`src/rtl/uart_pkg.sv`:
```
// Shared UART definitions: byte width and the
// arbiter state encoding used on the RX side.
package uart_pkg;

  localparam int UART_DATA_W = 8;

  typedef enum logic {
    ARB_IDLE = 1'b0,
    ARB_SEND = 1'b1
  } arb_state_t;

endpackage

```
`src/rtl/uart_rx_channel_arbiter_if.sv`:
```
// Valid/ready byte stream tagged with its
// source channel index.
interface uart_rx_channel_arbiter_if #(
  parameter int DATA_W = 8,
  parameter int CH_W   = 2
);

  logic              out_valid;
  logic              out_ready;
  logic [DATA_W-1:0] out_data;
  logic [CH_W-1:0]   out_ch;

  modport master (
    output out_valid,
    output out_data,
    output out_ch,
    input  out_ready
  );

  modport slave (
    input  out_valid,
    input  out_data,
    input  out_ch,
    output out_ready
  );

endinterface

```
`src/rtl/uart_rx_channel_arbiter_rr_pick.sv`:
```
// Combinational round-robin picker: first set
// request at or after ptr+1, wrapping.
module rr_pick #(
  parameter  int NUM_CH = 4,
  localparam int CH_W   = $clog2(NUM_CH)
) (
  input  logic [NUM_CH-1:0] req,
  input  logic [CH_W-1:0]   ptr,
  output logic [CH_W-1:0]   gnt_idx,
  output logic              any_req
);

  logic found;
  int   idx;

  // Scan NUM_CH slots starting after ptr; first hit wins.
  always_comb begin
    gnt_idx = '0;
    any_req = |req;
    found   = 1'b0;
    idx     = 0;
    for (int i = 0; i < NUM_CH; i++) begin
      idx = (int'(ptr) + 1 + i) % NUM_CH;
      if (!found && req[CH_W'(idx)]) begin
        found   = 1'b1;
        gnt_idx = CH_W'(idx);
      end
    end
  end

endmodule

```
`src/rtl/uart_rx_channel_arbiter.sv`:
```
// Per-channel UART RX holding registers merged onto one
// valid/ready stream by a round-robin scheduler.
module uart_rx_channel_arbiter
  import uart_pkg::*;
#(
  parameter  int NUM_CH = 4,
  parameter  int DATA_W = UART_DATA_W,
  localparam int CH_W   = $clog2(NUM_CH)
) (
  input  logic                     sys_clk,
  input  logic                     reset,
  input  logic [NUM_CH-1:0]        rx_ready_in,
  input  logic [NUM_CH*DATA_W-1:0] rx_data_in,
  uart_rx_channel_arbiter_if.master out_if,
  output logic [NUM_CH-1:0]        overrun,
  input  logic                     overrun_clr
);

  arb_state_t state;
  arb_state_t state_nxt;

  logic [NUM_CH-1:0] pending;
  logic [NUM_CH-1:0] pending_nxt;
  logic [NUM_CH-1:0] overrun_nxt;
  logic [NUM_CH-1:0] grant;
  logic [NUM_CH-1:0] take;
  logic [NUM_CH-1:0] drop;
  logic [DATA_W-1:0] hold [NUM_CH];

  logic [CH_W-1:0]   rr_ptr;
  logic [CH_W-1:0]   pick;
  logic              any_req;
  logic              load;

  logic [DATA_W-1:0] data_q;
  logic [CH_W-1:0]   ch_q;

  rr_pick #(
    .NUM_CH (NUM_CH)
  ) u_pick (
    .req     (pending),
    .ptr     (rr_ptr),
    .gnt_idx (pick),
    .any_req (any_req)
  );

  // Next state and load decision; a load happens only
  // when something is pending, so pick is always valid.
  always_comb begin
    state_nxt = state;
    load      = 1'b0;
    unique case (state)
      ARB_IDLE: begin
        if (any_req) begin
          load      = 1'b1;
          state_nxt = ARB_SEND;
        end
      end
      ARB_SEND: begin
        if (out_if.out_ready) begin
          if (any_req) begin
            load = 1'b1;
          end else begin
            state_nxt = ARB_IDLE;
          end
        end
      end
    endcase
  end

  // Capture vs drop per channel; a slot being granted
  // this cycle frees up for the incoming byte.
  always_comb begin
    grant = '0;
    if (load) begin
      grant[pick] = 1'b1;
    end
    take        = rx_ready_in & (~pending | grant);
    drop        = rx_ready_in & pending & ~grant;
    pending_nxt = (pending & ~grant) | rx_ready_in;
    overrun_nxt = drop | (overrun & ~{NUM_CH{overrun_clr}});
  end

  // Control state, pointer and output registers.
  always_ff @(posedge sys_clk or posedge reset) begin
    if (reset) begin
      state   <= ARB_IDLE;
      pending <= '0;
      overrun <= '0;
      rr_ptr  <= CH_W'(NUM_CH - 1);
      data_q  <= '0;
      ch_q    <= '0;
    end else begin
      state   <= state_nxt;
      pending <= pending_nxt;
      overrun <= overrun_nxt;
      if (load) begin
        rr_ptr <= pick;
        data_q <= hold[pick];
        ch_q   <= pick;
      end
    end
  end

  // Per-channel holding registers.
  always_ff @(posedge sys_clk or posedge reset) begin
    if (reset) begin
      for (int k = 0; k < NUM_CH; k++) begin
        hold[k] <= '0;
      end
    end else begin
      for (int k = 0; k < NUM_CH; k++) begin
        if (take[k]) begin
          hold[k] <= rx_data_in[k*DATA_W +: DATA_W];
        end
      end
    end
  end

  assign out_if.out_valid = (state == ARB_SEND);
  assign out_if.out_data  = data_q;
  assign out_if.out_ch    = ch_q;

endmodule
```
`src/flat_wrapper.sv`:
```
// flat-port wrapper written by rule: the top's interface ports become plain ports
module uart_rx_channel_arbiter_flat import uart_pkg::*;
#(
  parameter  int NUM_CH = 4,
  parameter  int DATA_W = UART_DATA_W,
  localparam int CH_W   = $clog2(NUM_CH)
)
  (sys_clk, reset, rx_ready_in, rx_data_in, overrun, overrun_clr, out_if_out_valid, out_if_out_data, out_if_out_ch, out_if_out_ready);
  uart_rx_channel_arbiter_if #(.DATA_W(DATA_W)) out_if_i ();
  input  logic sys_clk;
  input  logic reset;
  input  logic [NUM_CH-1:0] rx_ready_in;
  input  logic [NUM_CH*DATA_W-1:0] rx_data_in;
  output logic [NUM_CH-1:0] overrun;
  input  logic overrun_clr;
  output wire logic [$bits(out_if_i.out_valid)-1:0] out_if_out_valid;
  output wire logic [$bits(out_if_i.out_data)-1:0] out_if_out_data;
  output wire logic [$bits(out_if_i.out_ch)-1:0] out_if_out_ch;
  input wire logic [$bits(out_if_i.out_ready)-1:0] out_if_out_ready;
  assign out_if_out_valid = out_if_i.out_valid;
  assign out_if_out_data = out_if_i.out_data;
  assign out_if_out_ch = out_if_i.out_ch;
  assign out_if_i.out_ready = out_if_out_ready;
  uart_rx_channel_arbiter #(.NUM_CH(NUM_CH), .DATA_W(DATA_W)) u_core (.sys_clk(sys_clk), .reset(reset), .rx_ready_in(rx_ready_in), .rx_data_in(rx_data_in), .out_if(out_if_i), .overrun(overrun), .overrun_clr(overrun_clr));
endmodule
```
`config.mk`:
```
export PLATFORM = ihp-sg13g2
export DESIGN_NAME = uart_rx_channel_arbiter_flat
export DESIGN_NICKNAME = d
export VERILOG_FILES = /design/src/rtl/uart_pkg.sv /design/src/rtl/uart_rx_channel_arbiter_if.sv /design/src/rtl/uart_rx_channel_arbiter_rr_pick.sv /design/src/rtl/uart_rx_channel_arbiter.sv /design/src/flat_wrapper.sv
export SDC_FILE = /design/constraint.sdc
export NUM_CORES = 1
export LEC_CHECK = 0
export ABC_AREA = 0
export BUFFER_PORTS_ARGS = -buffer_cell sg13g2_buf_1
export CORE_ASPECT_RATIO = 1.4
export CORE_MARGIN = 30
export CORE_UTILIZATION = 50
export CTS_BUF_LIST = sg13g2_buf_4
export DETAILED_ROUTE_END_ITERATION = 8
export GPL_TIMING_DRIVEN = 0
export PLACE_DENSITY = 0.76
export SLEW_MARGIN = 20
export SYNTH_ARGS = -nofsm -noshare
export SYNTH_HDL_FRONTEND = slang
export SYNTH_SLANG_ARGS = --single-unit
```
`constraint.sdc`:
```
create_clock -name sys_clk -period 1.5 [get_ports sys_clk]
set_input_delay 0.3 -clock sys_clk [delete_from_list [all_inputs] [get_ports sys_clk]]
set_output_delay 0.3 -clock sys_clk [all_outputs]
set_load 0.05 [all_outputs]
```
==> flow_metrics.env, run 1 <==
export IMPL_syn_inst=193
export IMPL_critPathArrivalTime_ps=1560
export IMPL_grt_first_pass_wirelength_mm=13.13
export IMPL_cts_tree="done"
export IMPL_synth_simple_area_share=0.1087
export IMPL_final_hold_violation_count=0
export IMPL_core_um2=8230
export IMPL_htree_num_levels=3
export IMPL_dp_hpwl_mm=6.832
export IMPL_dr_wl_metal3_mm=3.354
export IMPL_fmax_mhz=690.3
export IMPL_status="finished, final reports clean"
export IMPL_p_leak_nw=222.9
export IMPL_rsz0062_at_grt="yes"
export IMPL_crit_type="reg2reg"
export IMPL_antennaDiodeCount=0
export IMPL_cp_end_kind="flop"
export IMPL_critPathRequiredTime_ps=1610
export IMPL_synth_xor_area_share=0
export IMPL_worstMarginPinSlew_ps=246.4
export IMPL_die_y_um=169.4
export IMPL_max_cap_viol_count=0
export IMPL_die_x_um=138.1
export IMPL_slew_headroom=0.9017
export IMPL_wire_per_inst_um=30.01
export IMPL_syn_num_nets=233
export IMPL_grt_max_degree=9
export IMPL_startpoint_type="flop"
export IMPL_skew_ps=5.804
export IMPL_drc=0
export IMPL_stdcell_area_um2=5216
export IMPL_synth_seq_cells=53
export IMPL_total_power_w=0.005853
export IMPL_cts_buffer_depth=2
export IMPL_placed_area_um2=4768
export IMPL_powerDensity_nw_per_um2=1122
export IMPL_place_congestion=0.4978
export IMPL_fin_hold_ws_ps=252.2
export IMPL_drt_pass1_iter_count=4
export IMPL_nWellTaps=0
export IMPL_dieArea_um2=23400
export IMPL_drt_iter0_drc=142
export IMPL_syn_to_final_growth_pct=22.03
export IMPL_worstHoldPathType="in2reg"
export IMPL_ys_seq_area_frac=0.6074
export IMPL_ys_flop_type="dfrbpq_1"
export IMPL_clkLatencyLatePin_ps=230
export IMPL_grt_usage=0.05234
export IMPL_metal4_length_um=364
export IMPL_rows=28
export IMPL_overflow=0
export IMPL_antenna_found_initial=0
export IMPL_detail_route_antenna_nets=0
export IMPL_slew_viol_final=0
export IMPL_start_util=0.5194
export IMPL_clk_pin_slew_ps=50
export IMPL_period_minus_slack_ps=1449
export IMPL_avgSynthCellArea_um2=22.15
export IMPL_cts_root_buf="buf_4"
export IMPL_vias=1777
export IMPL_wl_metal2_mm=5.133
export IMPL_synth_mux_area_frac=0.1868
export IMPL_grt_pass1_vias=1774
export IMPL_cts_sinks=53
export IMPL_nNetsFinal=334
export IMPL_numPortBuffers=54
export IMPL_drive_gt1_frac=0.1119
export IMPL_path_max_fanout=8
export IMPL_via_per_inst=6.024
export IMPL_synth_comb_area_leader="multiplexers"
export IMPL_synth_cell_type_count=21
export IMPL_wirelength_mm=8.853
export IMPL_syn_area_um2=4275
export IMPL_vdd_drop_max_mv=11.11
export IMPL_synth_compound_area_frac=0.07343
export IMPL_finalCritPeriodShare=0.9657
export IMPL_drv_fanout=0
export IMPL_setup_viol=0
export IMPL_cts_buffers=9
export IMPL_highest_layer="Metal4"
export IMPL_ioPinCount=55
export IMPL_yosysWarnings=1
[path summary, 6_finish.rpt]
check                      cells past startpoint                         from                               endpoint  slack, ps
setup / recovery                              10  u_core.pending[1]$_DFF_PP0_             u_core.hold[4]$_DFFE_PP0P_         50
hold / removal                                 3               rx_ready_in[1]            u_core.pending[1]$_DFF_PP0_        250
setup reg to reg                              10  u_core.pending[1]$_DFF_PP0_             u_core.hold[4]$_DFFE_PP0P_         50
hold reg to reg                                2  u_core.overrun[2]$_DFF_PP0_            u_core.overrun[2]$_DFF_PP0_        290
max in group asynchronous                      5                        reset            u_core.hold[16]$_DFFE_PP0P_        520
min in group asynchronous                      3                        reset  u_core.out_if.out_data[7]$_DFFE_PP0P_        430
[cell type report]
class | instances | area (um^2)
Fill cell | 407 | 3014
Clock inverter | 3 | 16.33
Multi-Input combinational cell | 126 | 1588
Clock buffer | 9 | 130.6
Timing Repair Buffer | 90 | 776.6
Buffer | 6 | 58.06
Sequential cell | 53 | 2604
Inverter | 8 | 43.55
[stage by stage]
stage               setup WS [ps]  std cells    util  setup TNS [ps]
finish                      51.39        295  0.6338               0
global route               -33.45        295  0.6338          -162.4
CTS                         11.11        282  0.6105               0
detailed placement         -283.0        261  0.5794           -4519
global placement           -300.4        247  0.5670          -15400
floorplan                   64.16        193       -               0
[where the power goes]
group	total [W]	internal, W	switching [W]
Clock	0.000515	0.000227	0.000287
Combinational	0.00226	0.00118	0.00108
Sequential	0.00307	0.00282	0.000252
Total	0.00585	0.00423	0.00162
[synthesized netlist by cell type (5+ instances only)]
master / count / area share
nand2b_1: 6 / 0.013
nor3_1: 7 / 0.015
nand2_1: 5 / 0.0085
inv_1: 8 / 0.010
dfrbpq_1: 53 / 0.61
mux2_1: 44 / 0.19
nor2_1: 15 / 0.025
a221oi_1: 8 / 0.027
a21oi_1: 8 / 0.017
nor2b_1: 9 / 0.019
o21ai_1: 8 / 0.017
[cell usage in the layout, fill, tap and decap left out]
cell / n
buf_1: 83
dfrbpq_1: 49
mux2_1: 44
nor2_1: 15
inv_1: 11
buf_4: 10
nor2b_1: 9
a221oi_1: 8
a21oi_1: 8
o21ai_1: 8
nor3_1: 7
buf_2: 6
nand2b_1: 6
nand2_1: 5
buf_8: 5
nand2_2: 4
dfrbpq_2: 4
or2_1: 3
and2_1: 3
a21o_1: 3
nor4_2: 1
nor2_2: 1
a21oi_2: 1
buf_16: 1
[routing by layer]
metal,vias to the layer above,global-route usage
Metal3,64,0.06785
Metal5,-,0
Metal1,923,-
Metal2,790,0.1504
Metal4,0,0.001755
[critical path: stages, from the launching register on]
cell	delay, ps
dfrbpq_2	200
buf_8	80
or2_1	100
a221oi_1	160
buf_4	150
buf_16	80
nand2_2	60
o21ai_1	150
nand2_2	120
buf_8	110
mux2_1	130
[what timing repair did]
item | in CTS | in global routing
resized for setup | 6 | 13
pin swaps | 4 | 8
setup endpoints to repair | 32 | 38
setup buffers | 9 | 13
hold buffers | 0 | 0
[sequential cells by signal, summed over array words and instances, names as in the netlist]
name                     flops
u_core.hold                 32
u_core.out_if.out_data       8
u_core.overrun               4
u_core.pending               4
u_core.out_if.out_ch         2
u_core.rr_ptr                2
u_core.out_if.out_valid      1
[kinds of logic after synthesis]
logic type,Yosys count
AO/OA/AOI/OAI,28
AND/OR/NAND/NOR,54
multiplexers,44
buffers and inverters,14
flip-flops,53
Note: power is estimated with default switching activity, not from simulation.
==> run 2, diff against run 1 <==
--- a/config.mk
+++ b/config.mk
@@ -6,14 +6,15 @@
 export NUM_CORES = 1
 export LEC_CHECK = 0
 export ABC_AREA = 0
-export BUFFER_PORTS_ARGS = -buffer_cell sg13g2_buf_1
+export CAP_MARGIN = 20
 export CORE_ASPECT_RATIO = 1.4
 export CORE_MARGIN = 30
-export CORE_UTILIZATION = 50
+export CORE_UTILIZATION = 40
 export CTS_BUF_LIST = sg13g2_buf_4
 export DETAILED_ROUTE_END_ITERATION = 8
+export DONT_BUFFER_PORTS = 1
 export GPL_TIMING_DRIVEN = 0
-export PLACE_DENSITY = 0.76
+export PLACE_DENSITY = 0.56
 export SLEW_MARGIN = 20
 export SYNTH_ARGS = -nofsm -noshare
 export SYNTH_HDL_FRONTEND = slang
==> run 2 against run 1 <==
Effect of this change:
- total power shrank 2.1%
- combinational power shrank 21%
- sequential share of layout area grew 4.6 points
- die area grew 15%
- maximum frequency shrank 0.93%
- global-route usage shrank 0.42 points
- flip-flop and latch count is the same
- highest routed layer unchanged
- clock power grew 2%
- first-iteration DRC count shrank 22%
==> flow_metrics.env, run 2 (synthesis gave the netlist of run 1 again) <==
export IMPL_grt_max_degree=9
export IMPL_dr_wl_metal3_mm=4.010
export IMPL_fmax_mhz=683.9
export IMPL_via_per_inst=6.664
export IMPL_clk_pin_slew_ps=50
export IMPL_final_hold_violation_count=0
export IMPL_p_leak_nw=385.3
export IMPL_drive_gt1_frac=0.1319
export IMPL_nNetsFinal=274
export IMPL_overflow=0
export IMPL_antennaDiodeCount=0
export IMPL_critPathRequiredTime_ps=1610
export IMPL_powerDensity_nw_per_um2=1200
export IMPL_grt_first_pass_wirelength_mm=13.58
export IMPL_setup_ws_ps=37.75
export IMPL_place_ws_ps=-360.1
export IMPL_seq_area_um2=2602
export IMPL_vdd_drop_max_mv=13.03
export IMPL_max_cap_viol_count=0
export IMPL_cts_sinks=53
export IMPL_path_max_fanout=8
export IMPL_metal4_length_um=109
export IMPL_place_congestion=0.5375
export IMPL_antenna_found_initial=0
export IMPL_die_y_um=182.3
export IMPL_critPathArrivalTime_ps=1570
export IMPL_core_um2=10510
export IMPL_multi_input_area_um2=1589
export IMPL_stdcell_area_um2=4774
export IMPL_setup_viol=0
export IMPL_worstMarginPinSlew_ps=273.1
export IMPL_clkLatencyLatePin_ps=230
export IMPL_start_util=0.4068
export IMPL_final_fill_count=610
export IMPL_die_x_um=147.4
export IMPL_wire_per_inst_um=38.56
export IMPL_fin_hold_ws_ps=175.1
export IMPL_regMostFlops="u_core.hold"
export IMPL_grt_usage=0.04809
export IMPL_status="finished, final reports clean"
export IMPL_drt_pass1_iter_count=4
export IMPL_rows=32
export IMPL_grt_pass1_vias=1709
export IMPL_placed_area_um2=4369
export IMPL_drt_iter0_drc=111
export IMPL_cts_root_buf="buf_4"
export IMPL_ioPinCount=55
export IMPL_worstHoldPathType="in2reg"
export IMPL_mostFrequentLayoutCell="dfrbpq_1"
export IMPL_final_cell_mix="50 x dfrbpq_1, 44 x mux2_1, 25 x buf_1"
export IMPL_slew_viol_final=0
export IMPL_htree_num_levels=3
export IMPL_wl_metal2_mm=4.942
export IMPL_finalCritPeriodShare=0.9748
export IMPL_rsz0062_at_grt="yes"
export IMPL_period_minus_slack_ps=1462
export IMPL_cts_buffer_depth=2
export IMPL_startpoint_type="flop"
export IMPL_cts_tree="done"
export IMPL_slew_headroom=0.8911
export IMPL_cts_buffers=9
export IMPL_numPortBuffers=0
export IMPL_dp_hpwl_mm=7.014
export IMPL_skew_ps=3.191
export IMPL_dieArea_um2=26870
export IMPL_cp_end_kind="flop"
export IMPL_vias=1566
export IMPL_nWellTaps=0
export IMPL_largest_reg_flops=32
export IMPL_detail_route_antenna_nets=0
export IMPL_crit_type="reg2reg"
export IMPL_drc=0
export IMPL_syn_to_final_growth_pct=11.67
export IMPL_drv_fanout=0
export IMPL_wirelength_mm=9.062
==> run 2: cell count changes in the layout (fill, tap and decap cells not counted) <==
cell,before,now
dfrbpq_2,4,3
buf_1,83,25
buf_2,6,3
buf_8,5,4
and2_1,3,2
buf_4,10,12
and2_2,0,1
dfrbpq_1,49,50
==> run 2: layout make-up <==
type / count / share of cell area
flip-flops and latches: 53 / 0.5450
multi-input cells: 126 / 0.3330
repair buffers: 30 / 0.06879
clock buffers: 9 / 0.02737
plain buffers: 6 / 0.01330
inverters: 8 / 0.009122
clock inverters: 3 / 0.003421
==> run 2: power breakdown <==
| part | internal [W] | total [W] | switching [W] |
|---|---|---|---|
| clock | 0.000227 | 0.000527 | 0.000299 |
| combinational | 0.00109 | 0.00179 | 0.000705 |
| sequential | 0.00282 | 0.00341 | 0.000590 |
==> run 2: final timing paths <==
check                      cells past startpoint                        start                                     to  slack, ps
min in group asynchronous                      2                        reset  u_core.out_if.out_data[1]$_DFFE_PP0P_        440
max in group asynchronous                      4                        reset             u_core.hold[1]$_DFFE_PP0P_        510
setup / recovery                              10  u_core.pending[1]$_DFF_PP0_             u_core.hold[9]$_DFFE_PP0P_         40
hold reg to reg                                1   u_core.hold[7]$_DFFE_PP0P_             u_core.hold[7]$_DFFE_PP0P_        320
hold / removal                                 2               rx_ready_in[1]            u_core.pending[1]$_DFF_PP0_        180
setup reg to reg                              10  u_core.pending[1]$_DFF_PP0_             u_core.hold[9]$_DFFE_PP0P_         40
==> run 2: routing by layer <==
layer / up-vias / track usage / part of all wire
Metal5: - / 0 / 0
Metal4: 0 / 0.0006706 / 0.012
Metal3: 18 / 0.07653 / 0.44
Metal2: 741 / 0.1199 / 0.55
Metal1: 807 / - / -
==> run 2: critical path: stages (launching register included) <==
cell	delay, ps
dfrbpq_2	200
buf_8	80
or2_1	100
a221oi_1	160
buf_4	150
buf_16	70
and2_2	110
a21o_1	130
nand2_2	70
buf_8	100
mux2_1	150
==> run 2: timing repair <==
action | 4_1_cts | 5_1_grt
endpoints found under the setup margin | 38 | 38
setup buffers | 10 | 8
pin swaps | 5 | 3
hold buffers | 0 | 0
resized for setup | 9 | 8
==> run 2: through the flow <==
| stage | power (W) | util | std cells | setup TNS, ps |
|---|---|---|---|---|
| 2_1_floorplan | 0.004489 | - | 193 | 0 |
| 3_3_place_gp | 0.004835 | 0.4068 | 193 | -11560 |
| 3_5_place_dp | 0.004917 | 0.4157 | 206 | -6771 |
| 4_1_cts | 0.005602 | 0.4429 | 228 | 0 |
| 5_1_grt | 0.006030 | 0.4542 | 235 | -212.9 |
| 6_report | 0.005731 | 0.4542 | 235 | 0 |
==> run 3, diff against run 2 <==
--- a/config.mk
+++ b/config.mk
@@ -8,13 +8,12 @@
 export ABC_AREA = 0
 export CAP_MARGIN = 20
 export CORE_ASPECT_RATIO = 1.4
-export CORE_MARGIN = 30
 export CORE_UTILIZATION = 40
 export CTS_BUF_LIST = sg13g2_buf_4
 export DETAILED_ROUTE_END_ITERATION = 8
 export DONT_BUFFER_PORTS = 1
 export GPL_TIMING_DRIVEN = 0
-export PLACE_DENSITY = 0.56
+export PLACE_DENSITY = 0.71
 export SLEW_MARGIN = 20
 export SYNTH_ARGS = -nofsm -noshare
 export SYNTH_HDL_FRONTEND = slang
==> run 3 against run 2 <==
Effect of this change:
- clock skew is 0.70 ps higher
- via count is 5.0% lower
- cell area is 1.6% lower
- flip-flop and latch count stayed put
- highest routed layer unchanged
==> flow_metrics.env, run 3 (synthesis gave the netlist of run 1 again) <==
export IMPL_status="finished, final reports clean"
export IMPL_worstHoldPathType="in2reg"
export IMPL_ioPinCount=55
export IMPL_cts_root_buf="buf_4"
export IMPL_drt_pass1_iter_count=4
export IMPL_drv_fanout=0
export IMPL_finalCritPeriodShare=0.9373
export IMPL_setup_viol=0
export IMPL_total_power_w=0.005562
export IMPL_final_cell_mix="50 x dfrbpq_1, 44 x mux2_1, 17 x buf_1"
export IMPL_largest_reg_flops=32
export IMPL_nNetsFinal=267
export IMPL_mostFrequentLayoutCell="dfrbpq_1"
export IMPL_rows=31
export IMPL_drc=0
export IMPL_grt_max_degree=9
export IMPL_drt_iter0_drc=121
export IMPL_dieArea_um2=19250
export IMPL_overflow=0
export IMPL_dp_hpwl_mm=5.957
export IMPL_cts_sinks=53
export IMPL_place_inst=207
export IMPL_multi_input_area_um2=1589
export IMPL_syn_to_final_growth_pct=9.890
export IMPL_cpMostUsedCell="buf_2"
export IMPL_finalSetupTns_ps=0
export IMPL_core_um2=10180
export IMPL_p_leak_nw=369.6
export IMPL_critPathRequiredTime_ps=1620
export IMPL_grt_first_pass_wirelength_mm=11.66
export IMPL_regMostFlops="u_core.hold"
export IMPL_fin_util=0.4614
export IMPL_path_cells="nor2b_1 -> or2_1 -> buf_2 -> o21ai_1 -> and2_1 -> buf_2 -> mux2_1"
export IMPL_wirelength_mm=7.828
export IMPL_cts_buffer_depth=2
export IMPL_max_cap_viol_count=0
export IMPL_skew_ps=3.887
export IMPL_clkLatencyLatePin_ps=230
export IMPL_final_hold_violation_count=0
export IMPL_crit_family="simple AND/OR/NAND/NOR gates"
export IMPL_final_cell_count_no_fill=228
export IMPL_final_fill_count=587
export IMPL_worstMarginPinSlew_ps=261.5
export IMPL_grt_usage=0.05905
export IMPL_rsz0062_at_grt="yes"
export IMPL_grt_pass1_vias=1587
export IMPL_vias=1487
export IMPL_start_util=0.4199
export IMPL_powerDensity_nw_per_um2=1184
export IMPL_via_per_inst=6.522
export IMPL_startpoint_type="flop"
export IMPL_cp_slowest_cell="dfrbpq_2"
export IMPL_max_stage_delay_ps=250
export IMPL_cts_buffers=9
export IMPL_die_y_um=157.3
export IMPL_clk_pin_slew_ps=50
export IMPL_cts_hold_buf=0
export IMPL_detail_route_antenna_nets=0
export IMPL_period_minus_slack_ps=1406
export IMPL_path_buf_inv=2
export IMPL_crit_type="reg2reg"
export IMPL_die_x_um=122.4
export IMPL_fmax_mhz=711.3
export IMPL_slew_headroom=0.8957
export IMPL_cp_end_kind="flop"
export IMPL_fin_hold_ws_ps=174.2
export IMPL_seq_area_um2=2602
export IMPL_place_congestion=0.5048
export IMPL_critPathArrivalTime_ps=1530
export IMPL_path_max_fanout=8
export IMPL_slew_viol_final=0
export IMPL_htree_num_levels=3
export IMPL_antennaDiodeCount=0
export IMPL_cts_tree="done"
export IMPL_numPortBuffers=0
export IMPL_nWellTaps=0
export IMPL_vdd_drop_max_mv=6.744
export IMPL_antenna_found_initial=0
export IMPL_wire_per_inst_um=34.33
export IMPL_drive_gt1_frac=0.1404
[run 3: cell count changes in the layout (fill, tap and decap cells not counted)]
cell	change
buf_1	-8
buf_2	+2
buf_16	-1
buf_4	-1
buf_8	+1
[run 3: metrics by stage]
stage	worst slack, ps	instance area (um^2)
2_1_floorplan	64.16	4275
3_3_place_gp	-266.9	4275
3_5_place_dp	-316.2	4376
4_1_cts	17.54	4638
5_1_grt	-5.914	4697
6_report	94.06	4697
[run 3: final timing paths]
check	from	to	slack, ps	cells past startpoint
worst max-delay path	u_core.out_if.out_valid$_DFF_PP0_	u_core.hold[17]$_DFFE_PP0P_	90	7
worst min-delay path	rx_ready_in[0]	u_core.pending[0]$_DFF_PP0_	170	2
worst max register to register	u_core.out_if.out_valid$_DFF_PP0_	u_core.hold[17]$_DFFE_PP0P_	90	7
worst min register to register	u_core.hold[6]$_DFFE_PP0P_	u_core.hold[6]$_DFFE_PP0P_	320	1
max in group asynchronous	reset	u_core.hold[6]$_DFFE_PP0P_	480	5
min in group asynchronous	reset	u_core.rr_ptr[1]$_DFFE_PP1P_	480	3
[run 3: what timing repair did]
| item | 4_1_cts | 5_1_grt |
|---|---|---|
| setup buffers | 8 | 1 |
| hold endpoints to repair | 0 | 0 |
| gates resized for setup | 6 | 8 |
| pin swaps | 4 | 2 |
| endpoints found under the setup margin | 36 | 39 |
[run 3: cell type report]
class,count,area share
inverter,8,0.009270
sequential,53,0.5539
clock buffer,9,0.02781
multi-input combinational,126,0.3384
buffer,6,0.01236
timing repair buffer,23,0.05485
clock inverter,3,0.003476
[run 3: metal layers]
layer   routed length (um)  up-vias  GRT usage
Metal1                   -      793          -
Metal2                4447      671     0.1557
Metal3                3274       23    0.08742
Metal4                 106        0          0
Metal5                   0        -          0
[run 3: power by group]
part	internal, W	switching (W)	total (W)
logic	0.00101	0.000646	0.00165
registers	0.00282	0.000559	0.00338
clock network	0.000227	0.000302	0.000529
total	0.00405	0.00151	0.00556
